<file path="config.mk">
export PLATFORM = asap7
export DESIGN_NAME = gate_test_sequencer
export DESIGN_NICKNAME = d
export VERILOG_FILES = /design/src/rtl/gate_test_sequencer.sv
export SDC_FILE = /design/constraint.sdc
export NUM_CORES = 1
export LEC_CHECK = 0
export ABC_AREA = 1
export BUFFER_PORTS_ARGS = -buffer_cell BUFx2_ASAP7_75t_R
export CAP_MARGIN = 10
export CORE_MARGIN = 1
export CORE_UTILIZATION = 52
export CORNER = BC
export CTS_BUF_LIST = BUFx2_ASAP7_75t_R BUFx4_ASAP7_75t_R BUFx8_ASAP7_75t_R
export CTS_CLUSTER_SIZE = 12
export DETAILED_ROUTE_END_ITERATION = 10
export PLACE_DENSITY = 0.9
export SYNTH_ARGS = -nofsm -noshare
export SYNTH_HDL_FRONTEND = slang
export SYNTH_SLANG_ARGS = --single-unit
</file>
<file path="constraint.sdc">
# times in ps, capacitances in fF
create_clock -name clk -period 153 [get_ports clk]
set_input_delay 38.25 -clock clk [delete_from_list [all_inputs] [get_ports clk]]
set_output_delay 38.25 -clock clk [all_outputs]
set_load 0.5 [all_outputs]
</file>
<file path="src/rtl/gate_test_sequencer.sv">
// Self-checking stimulus controller for a 2-input gate: walks the four input
// vectors, waits a settle interval, samples the gate and scores it against EXPECT.
module gate_test_sequencer #(
  parameter int unsigned SETTLE_CYCLES = 7,
  parameter logic [3:0]  EXPECT        = 4'b1110
) (
  input  logic       clk,
  input  logic       rst_n,
  input  logic       start,
  input  logic       gate_out,
  output logic       gate_in1,
  output logic       gate_in2,
  output logic [1:0] vec_idx,
  output logic       busy,
  output logic       done,
  output logic       pass,
  output logic [3:0] fail_mask
);

  typedef enum logic [2:0] {
    S_IDLE,
    S_APPLY,
    S_SETTLE,
    S_SAMPLE,
    S_DONE
  } state_t;

  localparam logic [3:0] SETTLE_LOAD = 4'(SETTLE_CYCLES - 1);

  state_t     state_q, state_d;
  logic [3:0] cnt_q, cnt_d;
  logic [1:0] vec_idx_q, vec_idx_d;
  logic       gate_in1_q, gate_in1_d;
  logic       gate_in2_q, gate_in2_d;
  logic       busy_q, busy_d;
  logic       done_q, done_d;
  logic       pass_q, pass_d;
  logic [3:0] fail_mask_q, fail_mask_d;

  always_comb begin
    state_d     = state_q;
    cnt_d       = cnt_q;
    vec_idx_d   = vec_idx_q;
    gate_in1_d  = gate_in1_q;
    gate_in2_d  = gate_in2_q;
    done_d      = 1'b0;
    pass_d      = pass_q;
    fail_mask_d = fail_mask_q;

    case (state_q)
      S_IDLE: begin
        if (start) begin
          state_d     = S_APPLY;
          vec_idx_d   = 2'd0;
          gate_in1_d  = 1'b0;
          gate_in2_d  = 1'b0;
          fail_mask_d = 4'b0000;
          pass_d      = 1'b0;
        end
      end
      S_APPLY: begin
        cnt_d   = SETTLE_LOAD;
        state_d = S_SETTLE;
      end
      S_SETTLE: begin
        if (cnt_q == 4'd0) begin
          state_d = S_SAMPLE;
        end else begin
          cnt_d = cnt_q - 4'd1;
        end
      end
      S_SAMPLE: begin
        if (gate_out != EXPECT[vec_idx_q]) begin
          fail_mask_d[vec_idx_q] = 1'b1;
        end
        if (vec_idx_q == 2'd3) begin
          // pass is decided here so it already reflects the final sample in DONE
          state_d = S_DONE;
          done_d  = 1'b1;
          pass_d  = (fail_mask_d == 4'b0000);
        end else begin
          vec_idx_d                = vec_idx_q + 2'd1;
          {gate_in1_d, gate_in2_d} = vec_idx_d;
          state_d                  = S_APPLY;
        end
      end
      S_DONE: begin
        state_d    = S_IDLE;
        vec_idx_d  = 2'd0;
        gate_in1_d = 1'b0;
        gate_in2_d = 1'b0;
      end
      default: begin
        state_d = S_IDLE;
      end
    endcase

    busy_d = (state_d != S_IDLE);
  end

  always_ff @(posedge clk) begin
    if (!rst_n) begin
      state_q     <= S_IDLE;
      cnt_q       <= 4'd0;
      vec_idx_q   <= 2'd0;
      gate_in1_q  <= 1'b0;
      gate_in2_q  <= 1'b0;
      busy_q      <= 1'b0;
      done_q      <= 1'b0;
      pass_q      <= 1'b0;
      fail_mask_q <= 4'b0000;
    end else begin
      state_q     <= state_d;
      cnt_q       <= cnt_d;
      vec_idx_q   <= vec_idx_d;
      gate_in1_q  <= gate_in1_d;
      gate_in2_q  <= gate_in2_d;
      busy_q      <= busy_d;
      done_q      <= done_d;
      pass_q      <= pass_d;
      fail_mask_q <= fail_mask_d;
    end
  end

  assign gate_in1  = gate_in1_q;
  assign gate_in2  = gate_in2_q;
  assign vec_idx   = vec_idx_q;
  assign busy      = busy_q;
  assign done      = done_q;
  assign pass      = pass_q;
  assign fail_mask = fail_mask_q;

endmodule

</file>
==> results of run 1 <==
kinds of logic after synthesis:
kind of cell              Yosys count
AOI/OAI and AO/OA                  23
xor gates and xnor gates            1
and+or+nand+nor                    41
buffers and inverters              29
DFF                                16
what timing repair did:
item                       CTS  global route
setup buffers                1             1
setup endpoints to repair    2             2
resized for setup            1             0
path summary, 6_finish.rpt:
check	startpoint	endpoint
hold reg to reg	fail_mask[2]$_SDFFE_PN0P_	fail_mask[2]$_SDFFE_PN0P_
setup / recovery	state_q[0]$_SDFF_PN0_	cnt_q[1]$_SDFFE_PN0P_
setup reg to reg	state_q[0]$_SDFF_PN0_	cnt_q[1]$_SDFFE_PN0P_
hold / removal	rst_n	vec_idx[1]$_SDFFE_PN0P_
metrics by stage:
step	setup WS (ps)	cell area [um2]	hold WS, ps
2_1_floorplan	4.309	13.03	36.78
3_3_place_gp	6.345	15.08	38.14
3_5_place_dp	5.000	15.08	38.45
4_1_cts	1.087	15.40	24.70
5_1_grt	0.4331	15.48	24.22
6_report	5.938	15.48	24.99
worst max-delay path, stage by stage (launching register included):
cell	delay, ps
DFFHQNx1	55
NAND2x1	21
NOR2x1	21
AOI21x1	20
NAND2x1	10
AOI21x1	9
sequential cells by signal (all words and copies together), names as in the netlist:
| register | cells |
|---|---|
| gate_in2 | 1 |
| pass | 1 |
| vec_idx | 1 |
| busy | 1 |
| state_q | 3 |
| fail_mask | 4 |
| cnt_q | 4 |
| done | 1 |
synthesized netlist by cell type:
master,n,area (um2)
NOR3x1,1,0.1604
AO21x1,7,0.6124
NAND3x1,3,0.4811
OR4x1,1,0.1021
AND2x2,5,0.4374
INVx2,3,0.1750
BUFx6f,2,0.2916
AOI21x1,8,0.9331
OAI21x1,6,0.6998
NOR2x1,10,0.8748
INVx1,20,0.8748
OA21x2,1,0.1021
OR2x2,1,0.08748
BUFx2,2,0.1458
INVx3,1,0.07290
DFFHQNx1,16,4.666
NAND2x1,11,0.9623
AND3x1,5,0.4374
OA211x2,1,0.1166
AND4x1,1,0.1021
NAND2x2,3,0.4374
XOR2x2,1,0.1604
INVx5,1,0.1021
routing by layer:
metal / GRT usage / wire length (um)
M2: 0.1010 / 75
M3: 0.1201 / 104
M4: 0.01769 / 9
M5: 0.02584 / 8
M6: 0 / 0
M7: 0 / 0
power by group through the flow:
stage / combinational (mW) / clock (mW) / sequential, mW
detailed placement: 0.128 / 0 / 0.197
global placement: 0.125 / 0 / 0.197
CTS: 0.128 / 0.0760 / 0.191
global route: 0.134 / 0.0804 / 0.192
floorplan: 0.110 / 0 / 0.195
finish: 0.128 / 0.0749 / 0.191
layout make-up:
class	count	area [um2]
well taps	36	1.050
multi-input cells	65	6.707
clock buffers	3	0.2187
inverters	25	1.225
fillers	129	8.661
repair buffers	20	1.604
flip-flops and latches	16	4.680
layout by cell type, fill, tap and decap left out:
master    count
NAND2x2       3
OA211x2       1
AND2x2        5
OAI21x1       6
AOI21x1       8
NOR3x1        1
INVx2         3
NOR2x1       10
XOR2x2        1
INVx1        20
AND3x1        5
BUFx3         5
AND4x1        1
INVx5         1
OR4x1         1
OR2x2         1
DFFHQNx2      1
BUFx2        17
INVx3         1
AO21x1        7
DFFHQNx1     15
BUFx6f        1
NAND3x1       3
OA21x2        1
NAND2x1      11
==> results.tsv, run 1 <==
stage	metric	value	unit
global_routing	grt_pass1_wl	344	um
sta	setup_tns	0	ps
clocking	cts_made_buffers	3	
pwr	power.total	0.3942	mW
sta	max_freq	6.800	GHz
critical_path	start_kind	flop	
clocking	cts_tree	done	
finish	post-route-util	0.6413	
synth	synth_xor_area_frac	0.01230	
synth	synth_cell_types	23	
critical_path	required	177	ps
critical_path	reg2reg_depth	5	
synth	yosys.area_share.simple	0.3132	
sta	period_share	0.9612	
pwr	p_int	0.2543	mW
placement	place_hpwl	166.2	um
clocking	clk_pin_slew_worst_paths	20	ps
clocking	h-tree-depth	1	
clocking	cts.sinks	16	
worst_hold_path	min_path_type	input port to flop	
finish	drive_gt1_frac	0.3178	
route	wl_per_cell	1.206	um
pwr	p_clk_frac	0.190	
pwr	p_comb_frac	0.325	
floorplan	dieArea	49.08	um2
sta	hold_violations	0	
clocking	hold_buffers	0	
critical_path	r2r_slack	6	ps
critical_path	cp_data_arrival_time	171	ps
route	vias	856	
critical_path	critPathKind	flop to flop	
floorplan	coreArea	24.14	um2
pwr	switching_share	0.3548	
global_routing	grt_pass1_vias	866	
finish	instances_no_fill	165	
synth	synth_comb_area_leader	simple AND/OR/NAND/NOR gates	
placement	gp_congestion	0.4591	
pwr	power-per-cell-area	25460	mW/mm2
finish	area_growth	18.79	%
sta	fin_crit	147.1	ps
route	vias_per_cell	5.188	
run_status	status	finished, final reports clean	
finish	diodes	0	
pwr	p_sw	0.1399	mW
critical_path	worst-path-max-fanout	5	
clocking	worstSkewPairLatency	32	ps
sta	fin_skew	2.235	ps
synth	avgSynthCellArea	0.1185	um2
sta	relSlewSlack	0.8506	
global_routing	grt_max_degree	9	
floorplan	fp.dieH	7.006	um
route	dr.pass1.iters	3	
sta	grt_setup_unrepaired	false	
floorplan	start_util	0.5399	
pwr	pwr-share-seq	0.485	
synth	yosysWarningCount	1	
global_routing	globalRouteOverflowTotal	0	
floorplan	std_cell_rows	18	
sta	slew_viol_final	0	
global_routing	grt.total_usage	0.05459	
synth	yosysSeqAreaShare	0.3579	
route	drt-total-wl	199	um
job	drv_cap	0	
synth	synth-seq-cells	16	
route	drcViolationCount	0	
synth	synth_compound_area_frac	0.1890	
synth	syn_inst	110	
worst_hold_path	holdPathStages	2	
sta	tightest_slew	47.81	ps
pwr	ir_worst_vdd	9.209	mV
route	initialDrtViolationCount	18	
floorplan	die_x	7.006	um
synth	synth_fa_ha_area_frac	0	
clocking	root_buffer	BUFx2	
route	drt.antenna.violating_nets	0	
clocking	clock_path_buffers	2	
sta	finalSetupViolCount	0	
synth	netlist_area	13.04	um2
finish	nets	135	
placement	dpl.cell_count	160	
floorplan	ioPinCount	15	
synth	syn_nets	114	
pwr	p_leak	9.981	nW
placement	port_buffers	14	
critical_path	end_kind	flop	
Note: power is estimated with default switching activity, not from simulation.
==> run 2: changes to the inputs <==
Settings changed: GPL_TIMING_DRIVEN from default to 0.
==> results.tsv, run 2 (synthesized netlist as in run 1, its figures left out) <==
stage	metric	value	unit
worst_hold_path	holdPathStages	3	
pwr	power.total	0.4372	mW
critical_path	worst-path-max-fanout	5	
sta	grt_setup_unrepaired	true	
placement	placed_area	15.10	um2
placement	pre_cts_slack	-2.570	ps
global_routing	globalRouteOverflowTotal	0	
floorplan	fp.dieH	7.006	um
floorplan	die_x	7.006	um
finish	instances_no_fill	171	
critical_path	required	178	ps
sta	period_share	0.9840	
route	dr.pass1.iters	2	
floorplan	start_util	0.5399	
global_routing	grt_max_degree	10	
global_routing	grt_pass1_wl	351	um
global_routing	grt.total_usage	0.05416	
worst_hold_path	hp-start	gate_out	
floorplan	ioPinCount	15	
route	vias	916	
sta	fin_skew	2.245	ps
route	drt-total-wl	208	um
worst_hold_path	min_to	fail_mask[2]$_SDFFE_PN0P_	
clocking	h-tree-depth	1	
clocking	root_buffer	BUFx2	
finish	final_cell_mix	19 x INVx1, 16 x BUFx2, 14 x DFFHQNx1	
clocking	cts_tree	done	
pwr	ir_worst_vdd	10.14	mV
critical_path	reg2reg_from	state_q[1]$_SDFF_PN0_	
floorplan	dieArea	49.08	um2
global_routing	grt.m4_usage	0.01516	
floorplan	coreArea	24.14	um2
pwr	power-per-cell-area	26870	mW/mm2
sta	relSlewSlack	0.8191	
global_routing	use_m2	0.1018	
sta	fin_crit	150.6	ps
sta	worst_slack	2.443	ps
finish	drive_gt1_frac	0.3778	
floorplan	std_cell_rows	18	
placement	place_hpwl	161	um
global_routing	top_usage_layer	M3	
finish	nets	140	
pwr	p_leak	10.98	nW
sta	tightest_slew	57.90	ps
clocking	clock_path_buffers	2	
critical_path	critPathKind	flop to flop	
worst_hold_path	min_path_type	input port to flop	
critical_path	cp_data_arrival_time	175	ps
sta	hold_violations	0	
clocking	clk_pin_slew_worst_paths	21	ps
finish	diodes	0	
clocking	worstSkewPairLatency	32	ps
critical_path	end_kind	flop	
finish	final_common_cell	INVx1	
route	wl_per_cell	1.216	um
placement	port_buffers	14	
placement	gp_congestion	0.4597	
run_status	status	finished, final reports clean	
clocking	cts_made_buffers	3	
route	drt.antenna.violating_nets	0	
critical_path	reg2reg_depth	5	
critical_path	setup.worst_path.start	state_q[1]$_SDFF_PN0_	
critical_path	start_kind	flop	
clocking	cts.sinks	16	
job	drv_cap	0	
global_routing	grt_pass1_vias	902	
route	drcViolationCount	0	
route	vias_per_cell	5.357	
sta	slew_viol_final	0	
finish	post-route-util	0.6739	
finish	fin_area	16.27	um2
global_routing	grt_use_m3	0.1240	
sta	finalSetupViolCount	0	
critical_path	worstReg2RegEnd	vec_idx[1]$_SDFFE_PN0P_	
critical_path	r2r_slack	2	ps
route	initialDrtViolationCount	18	
placement	dpl.cell_count	160	
finish	area_growth	24.83	%
sta	max_freq	6.642	GHz
==> run 2: worst max path at each step <==
stage	endpoint	slack, ps	cells after the start
2_1_floorplan	fail_mask[3]$_SDFFE_PN0P_	4	4
3_3_place_gp	fail_mask[3]$_SDFFE_PN0P_	0.07	4
3_5_place_dp	cnt_q[0]$_SDFFE_PN0P_	-3	5
4_1_cts	vec_idx[1]	0.1	3
5_1_grt	vec_idx[1]$_SDFFE_PN0P_	-2	5
6_report	vec_idx[1]$_SDFFE_PN0P_	2	5
==> run 2: layout make-up <==
cell class | instances | area [um2]
well taps | 36 | 1.050
clock buffers | 4 | 0.3937
multi-input cells | 65 | 6.780
plain buffers | 2 | 0.2916
inverters | 25 | 1.239
flip-flops and latches | 16 | 4.695
repair buffers | 23 | 1.823
fillers | 126 | 7.873
==> run 2: worst max-delay path: stages, from the launching register on <==
cell and delay (ps):
DFFHQNx2 60, NOR2x1 21, NAND2x2 14, INVx1 14
AO21x1 15, AND3x1 17
==> run 2: power by group <==
group          switching, mW  internal [mW]  total (mW)
clock                 0.0507         0.0558       0.107
sequential            0.0156          0.176       0.191
combinational         0.0798         0.0593       0.139
==> run 2: what timing repair did <==
action / in CTS / in global routing
pin swaps: 0 / 1
resized for setup: 5 / 2
hold buffers: 0 / 0
setup buffers: 3 / 6
endpoints found under the setup margin: 5 / 4
==> run 2: metal layers <==
metal,wire [um],share of wire
M7,0,0
M6,0,0
M5,6,0.029
M4,13,0.063
M3,114,0.55
M2,73,0.35
==> run 2: through the flow <==
stage / TNS (ps) / hold slack (ps)
detailed placement: -6.593 / 38.56
global route: -1.826 / 24.41
global placement: 0 / 38.20
finish: 0 / 25.07
floorplan: 0 / 36.78
CTS: 0 / 24.59
==> run 3: changes to the inputs <==
Settings changed: CORE_UTILIZATION 52 to 42, PLACE_DENSITY 0.9 to 0.75.
Clock period 153 ps to 160 ps, I/O delays scaled along.
==> results.tsv, run 3 (synthesized netlist as in run 1, its figures left out) <==
stage	metric	value	unit
floorplan	start_util	0.4383	
critical_path	setup.worst_path.start	gate_in2$_SDFFE_PN0P_	
sta	fin_skew	2.014	ps
finish	area_growth	22.81	%
finish	post-route-util	0.5382	
global_routing	grt_max_degree	9	
pwr	p_sw	0.1311	mW
floorplan	coreArea	29.74	um2
pwr	p_leak	10.57	nW
pwr	power.total	0.3736	mW
sta	tightest_slew	58.66	ps
route	drcViolationCount	0	
floorplan	fp.dieH	7.570	um
clocking	clk_pin_slew_worst_paths	19	ps
route	initialDrtViolationCount	4	
sta	hold_violations	0	
placement	dpl.cell_count	164	
critical_path	reg2reg_from	state_q[1]$_SDFF_PN0_	
pwr	pwr-share-seq	0.488	
pwr	switching_share	0.3509	
worst_hold_path	min_path_type	input port to flop	
sta	fin_crit	156.9	ps
clocking	cts_tree	done	
run_status	status	finished, final reports clean	
route	drt.antenna.violating_nets	0	
finish	fillers	148	
pwr	power-per-cell-area	23330	mW/mm2
sta	finalSetupViolCount	0	
critical_path	r2r_slack	11	ps
pwr	p_clk_frac	0.187	
placement	gp_congestion	0.4903	
clocking	cts.sinks	16	
global_routing	grt.total_usage	0.04750	
route	dr.pass1.iters	2	
critical_path	reg2reg_depth	5	
pwr	p_comb_frac	0.325	
clocking	hold_buffers	0	
critical_path	start_kind	flop	
route	vias_per_cell	5.110	
job	drv_cap	0	
worst_hold_path	holdPathStages	2	
global_routing	globalRouteOverflowTotal	0	
sta	whs	27.23	ps
clocking	worstSkewPairLatency	32	ps
placement	place_hpwl	162.3	um
finish	drive_gt1_frac	0.3534	
critical_path	end_kind	output pin	
finish	final_cell_mix	19 x INVx1, 19 x BUFx2, 14 x DFFHQNx1	
route	vias	884	
clocking	cts_made_buffers	3	
worst_hold_path	hp-start	rst_n	
sta	slew_viol_final	0	
clocking	clock_path_buffers	2	
finish	nets	139	
global_routing	grt_pass1_wl	355	um
route	drt-total-wl	206	um
floorplan	std_cell_rows	20	
floorplan	die_x	7.570	um
sta	period_share	0.9806	
placement	port_buffers	14	
finish	diodes	0	
critical_path	required	120	ps
worst_hold_path	min_to	vec_idx[1]$_SDFFE_PN0P_	
critical_path	cp_data_arrival_time	117	ps
finish	instances_no_fill	173	
floorplan	ioPinCount	15	
critical_path	worstReg2RegEnd	cnt_q[1]$_SDFFE_PN0P_	
pwr	p_int	0.2425	mW
floorplan	dieArea	57.30	um2
sta	relSlewSlack	0.8167	
clocking	root_buffer	BUFx2	
critical_path	worst-path-max-fanout	6	
global_routing	grt_pass1_vias	857	
critical_path	critPathKind	flop to output pin	
sta	max_freq	6.374	GHz
route	wl_per_cell	1.191	um
clocking	h-tree-depth	1	
pwr	ir_worst_vdd	10.38	mV
[run 3: power groups by stage]
stage               clock (mW)  combinational, mW  sequential (mW)
global placement             0              0.117            0.188
CTS                     0.0714              0.121            0.182
detailed placement           0              0.119            0.188
floorplan                    0              0.106            0.187
finish                  0.0700              0.121            0.182
global route            0.0757              0.128            0.183
[run 3: worst max-delay path by stage]
stage	slack, ps	end
6_report	3	vec_idx[0]
3_3_place_gp	6	fail_mask[3]$_SDFFE_PN0P_
2_1_floorplan	11	fail_mask[3]$_SDFFE_PN0P_
4_1_cts	1	vec_idx[0]
5_1_grt	-1	vec_idx[0]
3_5_place_dp	5	fail_mask[3]$_SDFFE_PN0P_
[run 3: cell type report]
type	instances	area, um2	area share
clock buffers	3	0.2187	0.01366
inverters	25	1.239	0.07741
repair buffers	20	1.545	0.09654
flip-flops and latches	16	4.695	0.2933
multi-input cells	65	6.707	0.4189
plain buffers	4	0.4374	0.02732
well taps	40	1.166	0.07286
[run 3: stage by stage]
stage | setup WS (ps) | cell area, um2 | TNS, ps
after floorplan | 11.31 | 13.03 | 0
after global placement | 6.072 | 15.22 | 0
after detailed placement | 5.032 | 15.22 | 0
after CTS | 1.094 | 15.64 | 0
after global routing | -0.9839 | 16.01 | -0.9839
final | 3.107 | 16.01 | 0
[run 3: critical path: stages (launching register included)]
cell and delay, ps:
DFFHQNx1 44, INVx2 13, BUFx2 16, BUFx2 12
[run 3: layer usage]
layer	vias up	wire [um]	share of wire	track usage
M7	-	0	0	0
M6	0	0	0	0
M5	0	8	0.039	0.01674
M4	13	16	0.078	0.02281
M3	35	103	0.50	0.09989
M2	452	78	0.38	0.09209
M1	384	-	-	-
[run 3: repair_timing]
action,CTS,global route
gates cloned,0,0
setup endpoints to repair,3,3
gates resized for setup,2,1
pin swaps,0,0
setup buffers,2,4
